==> config.mk <==
export PLATFORM = ihp-sg13g2
export DESIGN_NAME = sel_op_initiator
export DESIGN_NICKNAME = d
export VERILOG_FILES = /design/src/rtl/sel_op_pkg.sv /design/src/rtl/sel_op_timer.sv /design/src/rtl/sel_op_initiator.sv
export SDC_FILE = /design/constraint.sdc
export NUM_CORES = 1
export LEC_CHECK = 0
export BUFFER_PORTS_ARGS = -buffer_cell sg13g2_buf_2
export CORE_MARGIN = 20
export CORE_UTILIZATION = 35
export CTS_CLUSTER_DIAMETER = 200
export DETAILED_ROUTE_END_ITERATION = 12
export PLACE_DENSITY = 0.55
export SETUP_SLACK_MARGIN = 0.5
export SYNTH_ARGS = -nofsm -noshare
export SYNTH_HDL_FRONTEND = slang
export SYNTH_HIERARCHICAL = 1
export SYNTH_SLANG_ARGS = --single-unit
==> constraint.sdc <==
create_clock -name clk -period 1.8 [get_ports clk]
set_input_delay 0.09 -clock clk [delete_from_list [all_inputs] [get_ports clk]]
set_output_delay 0.09 -clock clk [all_outputs]
set_load 0.01 [all_outputs]
==> src/rtl/sel_op_pkg.sv <==
// Shared types and constants for the select/op initiator and its timer.
package sel_op_pkg;

  typedef enum logic [2:0] {
    ST_GAP,
    ST_READY,
    ST_SEND,
    ST_WAIT,
    ST_DONE
  } state_t;

  localparam logic OP_READ  = 1'b0;
  localparam logic OP_WRITE = 1'b1;

  // Select must idle at least two cycles so the responder resynchronises.
  localparam int unsigned GAP_CYCLES_DEF     = 2;
  localparam int unsigned TIMEOUT_CYCLES_DEF = 8;

  function automatic int unsigned max_u(input int unsigned a, input int unsigned b);
    return (a > b) ? a : b;
  endfunction

endpackage

==> src/rtl/sel_op_timer.sv <==
// Loadable up/down counter with clear and terminal-count compare,
// shared by the inter-frame gap and the response wait.
module sel_op_timer #(
  parameter int unsigned CNT_W = 4
) (
  input  logic             clk,
  input  logic             rst_n,
  input  logic             clr,
  input  logic             load,
  input  logic [CNT_W-1:0] load_val,
  input  logic             en,
  input  logic             up,
  input  logic [CNT_W-1:0] limit,
  output logic             tc
);

  logic [CNT_W-1:0] cnt_q, cnt_d;

  // Next count: clear beats load beats step.
  always_comb begin
    cnt_d = cnt_q;
    if (clr) begin
      cnt_d = '0;
    end else if (load) begin
      cnt_d = load_val;
    end else if (en) begin
      cnt_d = up ? (cnt_q + 1'b1) : (cnt_q - 1'b1);
    end
  end

  // Count register with synchronous reset.
  always_ff @(posedge clk) begin
    if (!rst_n) begin
      cnt_q <= '0;
    end else begin
      cnt_q <= cnt_d;
    end
  end

  assign tc = (cnt_q == limit);

endmodule

==> src/rtl/sel_op_initiator.sv <==
// Initiator side of the select/op link: frames one host request as a
// select/op sequence, waits for the responder's valid and reports status.
module sel_op_initiator
  import sel_op_pkg::*;
#(
  parameter int unsigned GAP_CYCLES     = GAP_CYCLES_DEF,
  parameter int unsigned TIMEOUT_CYCLES = TIMEOUT_CYCLES_DEF
) (
  input  logic clk,
  input  logic rst_n,
  input  logic req_valid,
  input  logic req_rw,
  output logic req_ready,
  output logic select,
  output logic op,
  input  logic rsp_rw,
  input  logic rsp_valid,
  output logic done,
  output logic done_rw,
  output logic err_mismatch,
  output logic err_timeout
);

  localparam int unsigned CNT_W = $clog2(max_u(GAP_CYCLES, TIMEOUT_CYCLES) + 1);
  // Terminal counts are one less than the cycle budget: the decision is
  // taken on the edge that ends the last allowed cycle.
  localparam logic [CNT_W-1:0] GAP_LIM = CNT_W'(GAP_CYCLES - 1);
  localparam logic [CNT_W-1:0] TO_LIM  = CNT_W'(TIMEOUT_CYCLES - 1);

  state_t state_q, state_d;
  logic   rw_q, rw_d;
  logic   select_q, select_d;
  logic   op_q, op_d;
  logic   req_ready_q, req_ready_d;
  logic   done_q, done_d;
  logic   done_rw_q, done_rw_d;
  logic   err_mismatch_q, err_mismatch_d;
  logic   err_timeout_q, err_timeout_d;

  logic             tmr_clr;
  logic             tmr_en;
  logic [CNT_W-1:0] tmr_limit;
  logic             tmr_tc;

  sel_op_timer #(
    .CNT_W(CNT_W)
  ) u_timer (
    .clk     (clk),
    .rst_n   (rst_n),
    .clr     (tmr_clr),
    .load    (1'b0),
    .load_val('0),
    .en      (tmr_en),
    .up      (1'b1),
    .limit   (tmr_limit),
    .tc      (tmr_tc)
  );

  // Next state, timer control and next registered outputs.
  always_comb begin
    state_d        = state_q;
    rw_d           = rw_q;
    err_mismatch_d = 1'b0;
    err_timeout_d  = 1'b0;
    tmr_clr        = 1'b0;
    tmr_en         = 1'b0;
    tmr_limit      = GAP_LIM;

    unique case (state_q)
      ST_GAP: begin
        tmr_en = 1'b1;
        if (tmr_tc) begin
          state_d = ST_READY;
        end
      end
      ST_READY: begin
        tmr_clr = 1'b1;
        if (req_valid && req_ready_q) begin
          rw_d    = req_rw;
          state_d = ST_SEND;
        end
      end
      ST_SEND: begin
        tmr_clr = 1'b1;
        state_d = ST_WAIT;
      end
      ST_WAIT: begin
        tmr_limit = TO_LIM;
        // A valid on the final allowed edge still completes normally.
        if (rsp_valid) begin
          state_d        = ST_DONE;
          err_mismatch_d = (rsp_rw != rw_q);
        end else if (tmr_tc) begin
          state_d       = ST_DONE;
          err_timeout_d = 1'b1;
        end else begin
          tmr_en = 1'b1;
        end
      end
      ST_DONE: begin
        tmr_clr = 1'b1;
        state_d = ST_GAP;
      end
      default: begin
        tmr_clr = 1'b1;
        state_d = ST_GAP;
      end
    endcase

    // Outputs are decoded from the next state so they register alongside it.
    select_d    = (state_d == ST_SEND) || (state_d == ST_WAIT);
    op_d        = (state_d == ST_SEND) ? rw_d : OP_READ;
    req_ready_d = (state_d == ST_READY);
    done_d      = (state_d == ST_DONE);
    done_rw_d   = (state_d == ST_DONE) ? rw_q : done_rw_q;
  end

  // State and output registers with synchronous reset.
  always_ff @(posedge clk) begin
    if (!rst_n) begin
      state_q        <= ST_GAP;
      rw_q           <= OP_READ;
      select_q       <= 1'b0;
      op_q           <= 1'b0;
      req_ready_q    <= 1'b0;
      done_q         <= 1'b0;
      done_rw_q      <= 1'b0;
      err_mismatch_q <= 1'b0;
      err_timeout_q  <= 1'b0;
    end else begin
      state_q        <= state_d;
      rw_q           <= rw_d;
      select_q       <= select_d;
      op_q           <= op_d;
      req_ready_q    <= req_ready_d;
      done_q         <= done_d;
      done_rw_q      <= done_rw_d;
      err_mismatch_q <= err_mismatch_d;
      err_timeout_q  <= err_timeout_d;
    end
  end

  assign req_ready    = req_ready_q;
  assign select       = select_q;
  assign op           = op_q;
  assign done         = done_q;
  assign done_rw      = done_rw_q;
  assign err_mismatch = err_mismatch_q;
  assign err_timeout  = err_timeout_q;

endmodule

==> results of run 1 <==
worst min-delay path by stage:
stage / startpoint / endpoint / slack (ps) / depth (start not counted)
after floorplan: rsp_valid / err_timeout / 150 / 1
after global placement: rsp_valid / err_timeout / 240 / 2
after detailed placement: rsp_valid / err_timeout / 240 / 2
after CTS: rsp_valid / err_timeout / 40 / 2
after global routing: rsp_valid / err_timeout / 30 / 2
final: rsp_valid / err_timeout / 40 / 2
what timing repair did:
| item | CTS | global route |
|---|---|---|
| gates resized for setup | 4 | 3 |
| cloned | 0 | 0 |
| setup buffers | 10 | 1 |
| pin swaps | 8 | 4 |
| setup endpoints to repair | 7 | 7 |
cells by family (layout without fill, tap and decap cells):
| logic type | after synthesis | count (layout) | synth area share |
|---|---|---|---|
| and+or+nand+nor | 34 | 34 | 0.251 |
| AOI/OAI and AO/OA | 17 | 17 | 0.117 |
| DFF | 13 | 13 | 0.461 |
| xor gates and xnor gates | 9 | 9 | 0.0945 |
| buffers and inverters | 9 | 37 | 0.0354 |
| other | 3 | 27 | 0.0157 |
| muxes | 2 | 2 | 0.0262 |
placed cells by master, fill, tap and decap left out, types with 3 or more instances in the layout:
master | synthesis | layout
tiehi | 2 | 19
buf_2 | 0 | 17
dfrbpq_1 | 13 | 10
buf_1 | 0 | 9
inv_1 | 9 | 8
tielo | 1 | 8
o21ai_1 | 6 | 6
a21oi_1 | 9 | 6
nand2_1 | 5 | 5
xor2_1 | 5 | 5
a21oi_2 | 1 | 4
nor2b_1 | 4 | 4
nor3_2 | 3 | 4
and2_1 | 4 | 4
xnor2_1 | 4 | 4
dfrbpq_2 | 0 | 3
where the power goes:
group | switching (mW) | internal, mW | total [mW]
logic | 0.0766 | 0.0729 | 0.150
registers | 0.0170 | 0.420 | 0.437
clock network | 0.0622 | 0.0353 | 0.0976
total | 0.156 | 0.528 | 0.684
synth_stat cells:
master and instances:
and2_1 4, nand2_1 5, dfrbpq_1 13, nand2b_1 2, and3_1 1, nand3b_1 1, nor3_1 2, o21ai_1 6
a21oi_1 9, a21oi_2 1, or4_1 1, xnor2_1 4, nor3_2 3, or2_2 1, or3_2 2, xor2_1 5
tiehi 2, inv_1 9, nand3_1 2, tielo 1, a22oi_1 1, nor2_1 3, nand4_1 2, nor2b_1 4
nor4_1 1, mux2_1 2
cell type report:
class,count,area [sq um],area share
Tie cell,27,196,0.106
Sequential cell,13,642,0.346
Clock inverter,1,5.44,0.00293
Clock buffer,3,27.2,0.0147
Timing Repair Buffer,24,216,0.116
Multi-Input combinational cell,62,717,0.386
Inverter,9,52.6,0.0283
metal layers:
layer	part of all wire	global-route usage
Metal5	0	0
Metal4	0.0017	0
Metal3	0.43	0.0531
Metal2	0.57	0.0836
worst max-delay path: stages (launching register included):
cell and delay (ps):
dfrbpq_2 210, nand3b_1 130, inv_2 60, xor2_1 130, nor4_2 70, nor2_2 80, a21oi_2 70, nor3_2 110
buf_2 120, a21oi_2 50, o21ai_1 110, a21oi_1 80
sequential cells by signal, indices dropped and copies added, names as in the netlist:
signal and flops:
u_timer/cnt_q 4, state_q 3, req_ready 1, op 1
rw_q 1, err_timeout 1, err_mismatch 1, done_rw 1
metrics by stage:
stage	power [mW]	instance area, sq um	cells
2_1_floorplan	0.540	1590	111
3_3_place_gp	0.568	1710	124
3_5_place_dp	0.569	1710	124
4_1_cts	0.681	1830	138
5_1_grt	0.717	1860	139
6_report	0.684	1860	139
==> run metrics, run 1 <==
DRT Metal2 WL=1.32 mm; Metal4 Wirelength=4 um; VDD IR-drop max=2.18 mV; r2r endpoint=u_timer/cnt_q[1]; RSZ-0062 raised after global routing=true; core area=between 3000 and 4000 sq um; fin crit period=1330 ps; Final WS setup=472 ps; io pins=13; antenna violations before repair=0; layout filler cell count=slightly above 200; Crit. End Element=flop; WL per Instance=16.6 um; #FFs+latches synth=13; worst slew pin tran=179 ps; Synth warnings=4; r2r worst-path depth=11; Residual DRC=0; Fmax=753 MHz; Leak=113 nW; status=finished, final reports clean; setup TNS=0 ps; TAP cells=0; CTS tree=done; max-fanout violation count=0; Iter 0 DRT Violations=18; die width=103 um; share of post-route cells with drive strength above 1=0.266; Place WS=about 270 ps; Via density=4.62; clk_skew=0.659 ps; P per Cell Area=between 300 and 400 nW/um^2; hold buffer count at CTS=0; Syn Area/Cell=15.9 sq um; cells after synthesis=87; final slew viol count=0; routed via count=around 640; DRT antenna net count=0; CP Launch Point=state_q[2]; relative slew slack=0.928; Final GP Congestion=0.472; # nets final=between 100 and 150; number of global-route vias before repair=674; DR WL Metal3=986 um; DIE AREA=10,600 sq um; sequential area share after synthesis=0.461; DP Wirelength=1.75 mm; largest net degree at the start of global routing=8; Detailed Route WL=between 2 and 2.5 mm; first-pass GRT wire length=3.88 mm; area share of the largest cell type after synthesis=0.461; later-pin clock latency in the skew report=about 170 ps; Clock transition at path regs=80 ps; Die Y-Extent=103 um; worst reg-to-reg setup slack=about 470 ps; Setup crit start kind=flop; MaxCap Viol Count=0; Yosys cell types=26; Starting Density=0.391; Critical Path End=u_timer/cnt_q[1]; final worst path period share=0.738; hold_ws=44.8 ps; GR Overflow Total=0; crit path DAT=1400 ps; area delta synth->final=34.3%; CTS Sinks=13; port bufs=12; fin util=0.525; Inserted Diodes=0; maximum fanout along the worst path=3; Crit Path Class=flop to flop; Worst EP required=1870 ps; post-synth top area cell=dfrbpq_1; Post-Syn Area=1380 sq um; r2r startpoint=state_q[2]; final setup vio count=0; Total GRT Usage=0.0332; std cell rows=15; drt first pass iters=4; htree depth=1; Root Driver=buf_2; HP Class=primary input to flop; Longest Clk Path Bufs=2; final-report hold violation count=0; top post-synthesis cells by area=dfrbpq_1 (46%), a21oi_1 (5.9%), xor2_1 (5.2%); Num CTS Buffers=3
(Power assumes the default switching activity.)
==> run 2: changes to the inputs <==
--- a/config.mk
+++ b/config.mk
@@ -10,7 +10,7 @@
 export CORE_UTILIZATION = 35
 export CTS_CLUSTER_DIAMETER = 200
 export DETAILED_ROUTE_END_ITERATION = 12
-export PLACE_DENSITY = 0.55
+export PLACE_DENSITY = 0.57
 export SETUP_SLACK_MARGIN = 0.5
 export SYNTH_ARGS = -nofsm -noshare
 export SYNTH_HDL_FRONTEND = slang
==> constraint.sdc (replaced) <==
create_clock -name clk -period 1.2 [get_ports clk]
set_input_delay 0.06 -clock clk [delete_from_list [all_inputs] [get_ports clk]]
set_output_delay 0.06 -clock clk [all_outputs]
set_load 0.01 [all_outputs]
==> run 2 against run 1 <==
Compared with the run above:
- the flow now finishes with violations (setup timing)
- maximum frequency increased by 0.28%
- final cell count unchanged
- sequential power up 48%
- cell area down 0.39%
- register-to-register slack got worse by 600 ps
- utilization decreased by 0.21 points
- combinational power increased by 50%
- total power up 50%
- critical path type unchanged
- highest routed layer unchanged
- non-clock buffer count is the same
==> run metrics, run 2 (synthesized netlist as in run 1, its figures left out) <==
status=complete, but fails checks; violated checks=setup timing; clock group share of total power=0.154 (+0.011); # nets final=146 (unchanged); first-pass GRT wire length=4.36 mm (+12%); Worst EP required=1260 ps (-610 ps); routed via count=663 (+3.3%); max reg flops=4 (unchanged); Finished Layout Cells=139 (unchanged); hold_ws=31.6 ps (-13.2 ps); Num CTS Buffers=3 (unchanged); final setup vio count=4 (+4); TAP cells=0 (unchanged); setup TNS=-484 ps (-484 ps); most frequent cells in the layout=tiehi (19), buf_2 (17), dfrbpq_1 (10); GR Overflow Total=0 (unchanged); Starting Density=0.391 (unchanged); Place WS=-77.2 ps (-352 ps); Most Used Layer, Global Route=Metal2; MaxCap Viol Count=0 (unchanged); crit path DAT=1380 ps (-20 ps); Final GP Congestion=0.471 (-0.19%); area delta synth->final=33.7%; Hold Path Depth=3 (+1); Top reg by flops=u_timer/cnt_q; Root Driver=buf_2; Cells after DPL=133 (+7.3%); Finished Cell Area=1850 sq um (-0.39%); die width=103 um (unchanged); RSZ-0062 raised after global routing=true; relative slew slack=0.930 (+0.00113); Total GRT Usage=0.0373 (+0.00410); HP Class=primary input to flop; Residual DRC=0 (unchanged); DRT antenna net count=0 (unchanged); final worst path period share=1.10 (+0.366); Crit Path Class=flop to flop; later-pin clock latency in the skew report=190 ps (+20 ps); htree depth=1 (unchanged); drt first pass iters=4 (unchanged); max-fanout violation count=0 (unchanged); PnR Total Power=1.03 mW (+50%); Via density=4.77 (+3.3%); Reg area=642 sq um (unchanged); HP Start=rsp_valid; Setup crit start kind=flop; Inserted Diodes=0 (unchanged); Metal2 Resource Use GR=0.0945 (+0.0109); P per Cell Area=556 nW/um^2 (+51%); fin crit period=1320 ps (-3.65 ps); io pins=13 (unchanged); std cell rows=15 (unchanged); final-report hold violation count=0 (unchanged); maximum fanout along the worst path=4 (+1); total internal power=782 uW (+48%); CTS Sinks=13 (unchanged); sequential share of power=0.627 (-0.012); Crit. End Element=flop; number of global-route vias before repair=754 (+12%); port bufs=12 (unchanged); r2r startpoint=state_q[2]; most common cell after layout, fill and taps aside=tiehi; share of post-route cells with drive strength above 1=0.259 (-0.00719); VDD IR-drop max=4.56 mV (+110%); Logic pwr share=0.219 (about the same); Die Y-Extent=103 um (unchanged); Iter 0 DRT Violations=28 (+10); WL per Instance=18.6 um (+12%); area taken by multi-input logic gates=717 sq um (unchanged); layout filler cell count=226 (+9.7%); Post-Place Cell Area=1780 sq um (+3.8%); r2r endpoint=u_timer/cnt_q[0]; Detailed Route WL=2.59 mm (+12%); biggest regs=u_timer/cnt_q (4), state_q (3); largest net degree at the start of global routing=8 (unchanged); DIE AREA=10,600 sq um (unchanged); Clock transition at path regs=100 ps (+20 ps); Longest Clk Path Bufs=2 (unchanged); DP Wirelength=2.05 mm (+17%); Metal3 Use GR=0.0592 (+0.00613); CTS tree=done; final slew viol count=0 (unchanged); Final WS setup=-124 ps (-596 ps); r2r worst-path depth=10 (-1); antenna violations before repair=0 (unchanged); core area=3540 sq um (unchanged); Metal4 GRT Util=0 (unchanged); Leak=109 nW (-3.5%); clk_skew=20.9 ps (+20.2 ps); switching share of power=0.240 (+0.0118); Fmax=755 MHz (+0.28%); worst reg-to-reg setup slack=-120 ps (-600 ps); sw power=246 uW (+58%); fin util=0.523 (-0.00205); worst slew pin tran=177 ps (-2.85 ps); Hold EP=err_mismatch
run 2: critical path, cell delays in order, from the launching register on:
cell and delay, ps:
dfrbpq_2 220, nand3b_1 140, inv_2 60, xor2_1 120
nor4_2 60, nor2_2 70, a21oi_2 60, nor3_2 170
xor2_1 160, nand2_2 70, a21oi_2 60
run 2: power groups by stage:
stage | Sequential (mW) | Clock, mW | Combinational, mW
detailed placement | 0.659 | 0 | 0.212
floorplan | 0.667 | 0 | 0.143
CTS | 0.644 | 0.157 | 0.214
global route | 0.647 | 0.173 | 0.254
global placement | 0.658 | 0 | 0.209
finish | 0.645 | 0.158 | 0.225
run 2: worst max path at each step:
stage,to,start,slack [ps]
2_1_floorplan,u_timer/cnt_q[2],state_q[1],-100
3_3_place_gp,u_timer/cnt_q[2],state_q[0],-20
3_5_place_dp,u_timer/cnt_q[0],state_q[2],-80
4_1_cts,u_timer/cnt_q[0],state_q[2],-140
5_1_grt,u_timer/cnt_q[2],state_q[2],-250
6_report,u_timer/cnt_q[0],state_q[2],-120
run 2: metal layers:
layer,wire length [um],up-vias
Metal2,1450,278
Metal1,-,379
Metal4,22,0
Metal3,1110,6
Metal5,0,-
run 2: area by class of cell:
cell class | count | area share
Multi-Input combinational cell | 62 | 0.388
Sequential cell | 13 | 0.347
Timing Repair Buffer | 24 | 0.113
Clock buffer | 3 | 0.0147
Tie cell | 27 | 0.106
Clock inverter | 1 | 0.00294
Inverter | 9 | 0.0285
run 2: timing repair:
| action | in CTS | in global routing |
|---|---|---|
| endpoints found under the hold margin | 0 | 1 |
| endpoints found under the setup margin | 14 | 15 |
| pin swaps | 0 | 5 |
| hold buffers | 0 | 1 |
| setup buffers | 0 | 1 |
| gates resized for setup | 0 | 6 |
==> run 3: changes to the inputs <==
--- a/config.mk
+++ b/config.mk
@@ -8,6 +8,7 @@
 export BUFFER_PORTS_ARGS = -buffer_cell sg13g2_buf_2
 export CORE_MARGIN = 20
 export CORE_UTILIZATION = 35
+export CTS_BUF_LIST = sg13g2_buf_8
 export CTS_CLUSTER_DIAMETER = 200
 export DETAILED_ROUTE_END_ITERATION = 12
 export PLACE_DENSITY = 0.57
==> run 3 against run 2 <==
Compared with the run above:
- the run still ends with setup timing unresolved
- first-iteration DRC count down 54%
- sequential share of layout area down 0.54 points
- worst hold slack better by 46 ps
- sequential power up 1%
- total power up 15%
- final cell count down 0.72%
- non-clock buffer count down 1
- via count up 0.45%
==> run metrics, run 3 (synthesized netlist as in run 1, its figures left out) <==
later-pin clock latency in the skew report=130 ps (-60 ps); status=complete, but fails checks; Final GP Congestion=0.471 (unchanged); setup TNS=-308 ps (+176 ps); maximum fanout along the worst path=4 (unchanged); most common cell after layout, fill and taps aside=tiehi; antenna violations before repair=0 (unchanged); Leak=109 nW (-0.33%); P per Cell Area=627 nW/um^2 (+13%); Top reg by flops=u_timer/cnt_q; std cell rows=15 (unchanged); number of global-route vias before repair=757 (+0.40%); Crit path max-delay family=simple AND/OR/NAND/NOR gates; DIE AREA=10,600 sq um (unchanged); drt first pass iters=4 (unchanged); Root Driver=buf_8; port bufs=12 (unchanged); Longest Clk Path Bufs=2 (unchanged); crit path DAT=1290 ps (-90 ps); Crit Path Class=flop to flop; MaxCap Viol Count=0 (unchanged); DRT antenna net count=0 (unchanged); Cells after DPL=133 (unchanged); Starting Density=0.391 (unchanged); violated checks=setup timing; CTS tree=done; layout filler cell count=223 (-1.3%); core area=3540 sq um (unchanged); Worst EP required=1210 ps (-50 ps); area taken by multi-input logic gates=717 sq um (unchanged); Iter 0 DRT Violations=13 (-54%); Setup crit start kind=flop; Total GRT Usage=0.0364 (-0.000977); VDD IR-drop max=5.77 mV (+27%); Final WS setup=-80.1 ps (+44.0 ps); Fmax=781 MHz (+3.4%); Reg area=642 sq um (unchanged); CTS Sinks=13 (unchanged); Inserted Diodes=0 (unchanged); max reg flops=4 (unchanged); Num CTS Buffers=3 (unchanged); fin crit period=1280 ps (-44.0 ps); worst-path cell chain=nand3b_1, inv_2, xor2_1, nor4_2, nor2_2, a21oi_2, nor3_2, inv_2, a21oi_2, xnor2_1, a21oi_1; clk_skew=1.65 ps (-19.2 ps); fin util=0.531 (+0.00821); htree depth=1 (unchanged); # nets final=145 (-0.68%); Finished Layout Cells=138 (-0.72%); CP max stage cell=dfrbpq_2; max-fanout violation count=0 (unchanged); final slew viol count=0 (unchanged); DP Wirelength=2.05 mm (unchanged); Crit. End Element=flop; most frequent cells in the layout=tiehi (19), buf_2 (15), dfrbpq_1 (10); Clock transition at path regs=30 ps (-70 ps); area delta synth->final=35.8%; largest net degree at the start of global routing=8 (unchanged); worst slew pin tran=177 ps (+0.330 ps); RSZ-0062 raised after global routing=true; final setup vio count=4 (unchanged); TAP cells=0 (unchanged); final-report hold violation count=0 (unchanged); Post-Place Cell Area=1780 sq um (unchanged); biggest regs=u_timer/cnt_q (4), state_q (3); share of post-route cells with drive strength above 1=0.268 (+0.00912); Finished Cell Area=1880 sq um (+1.6%); relative slew slack=0.929 (about the same); delay of the slowest critical-path stage=180 ps (-40 ps); final worst path period share=1.07 (-0.0367); die width=103 um (unchanged); WL per Instance=18.3 um (-1.6%); Crit path buffers/inverters=2 (+1); Via density=4.83 (+1.2%); GR Overflow Total=0 (unchanged); Die Y-Extent=103 um (unchanged); first-pass GRT wire length=4.36 mm (-0.16%); Detailed Route WL=2.53 mm (-2.4%); HP Class=primary input to flop; io pins=13 (unchanged); Residual DRC=0 (unchanged); routed via count=666 (+0.45%)
[run 3: where the power goes]
group	internal, mW	total, mW	switching [mW]
Combinational	0.0992	0.224	0.125
Sequential	0.637	0.654	0.0170
Clock	0.187	0.300	0.112
Total	0.924	1.18	0.254
[run 3: cell type report]
| class | instances | area share |
|---|---|---|
| clock inverter | 1 | 0.00290 |
| clock buffer | 3 | 0.0377 |
| tie | 27 | 0.104 |
| multi-input combinational | 62 | 0.382 |
| sequential | 13 | 0.342 |
| timing repair buffer | 23 | 0.103 |
| inverter | 9 | 0.0280 |
[run 3: metal layers]
| metal | share of wire | GRT usage | routed length, um |
|---|---|---|---|
| Metal5 | 0 | 0 | 0 |
| Metal2 | 0.56 | 0.0914 | 1410 |
| Metal3 | 0.43 | 0.0582 | 1090 |
| Metal4 | 0.011 | 0 | 28 |
[run 3: repair_timing]
action	4_1_cts	5_1_grt
hold buffers	0	0
hold endpoints to repair	0	0
pin swaps	0	6
resized for setup	0	7
setup buffers	0	1
endpoints found under the setup margin	13	13
[run 3: stage by stage]
stage | hold WS (ps) | worst slack [ps] | power (mW)
6_report | 77.7 | -80.1 | 1.18
5_1_grt | 84.7 | -215 | 1.23
4_1_cts | 75.3 | -105 | 1.17
3_5_place_dp | 215 | -77.2 | 0.872
3_3_place_gp | 213 | -15.4 | 0.868
2_1_floorplan | 116 | -97.1 | 0.811
[run 3: path summary, 6_finish.rpt]
| path | to | from | depth (start not counted) | slack (ps) |
|---|---|---|---|---|
| setup / recovery | u_timer/cnt_q[2] | state_q[2] | 11 | -80 |
| hold / removal | err_timeout | rsp_valid | 2 | 80 |
| setup reg to reg | u_timer/cnt_q[2] | state_q[2] | 11 | -80 |
| hold reg to reg | state_q[1] | req_ready | 2 | 350 |
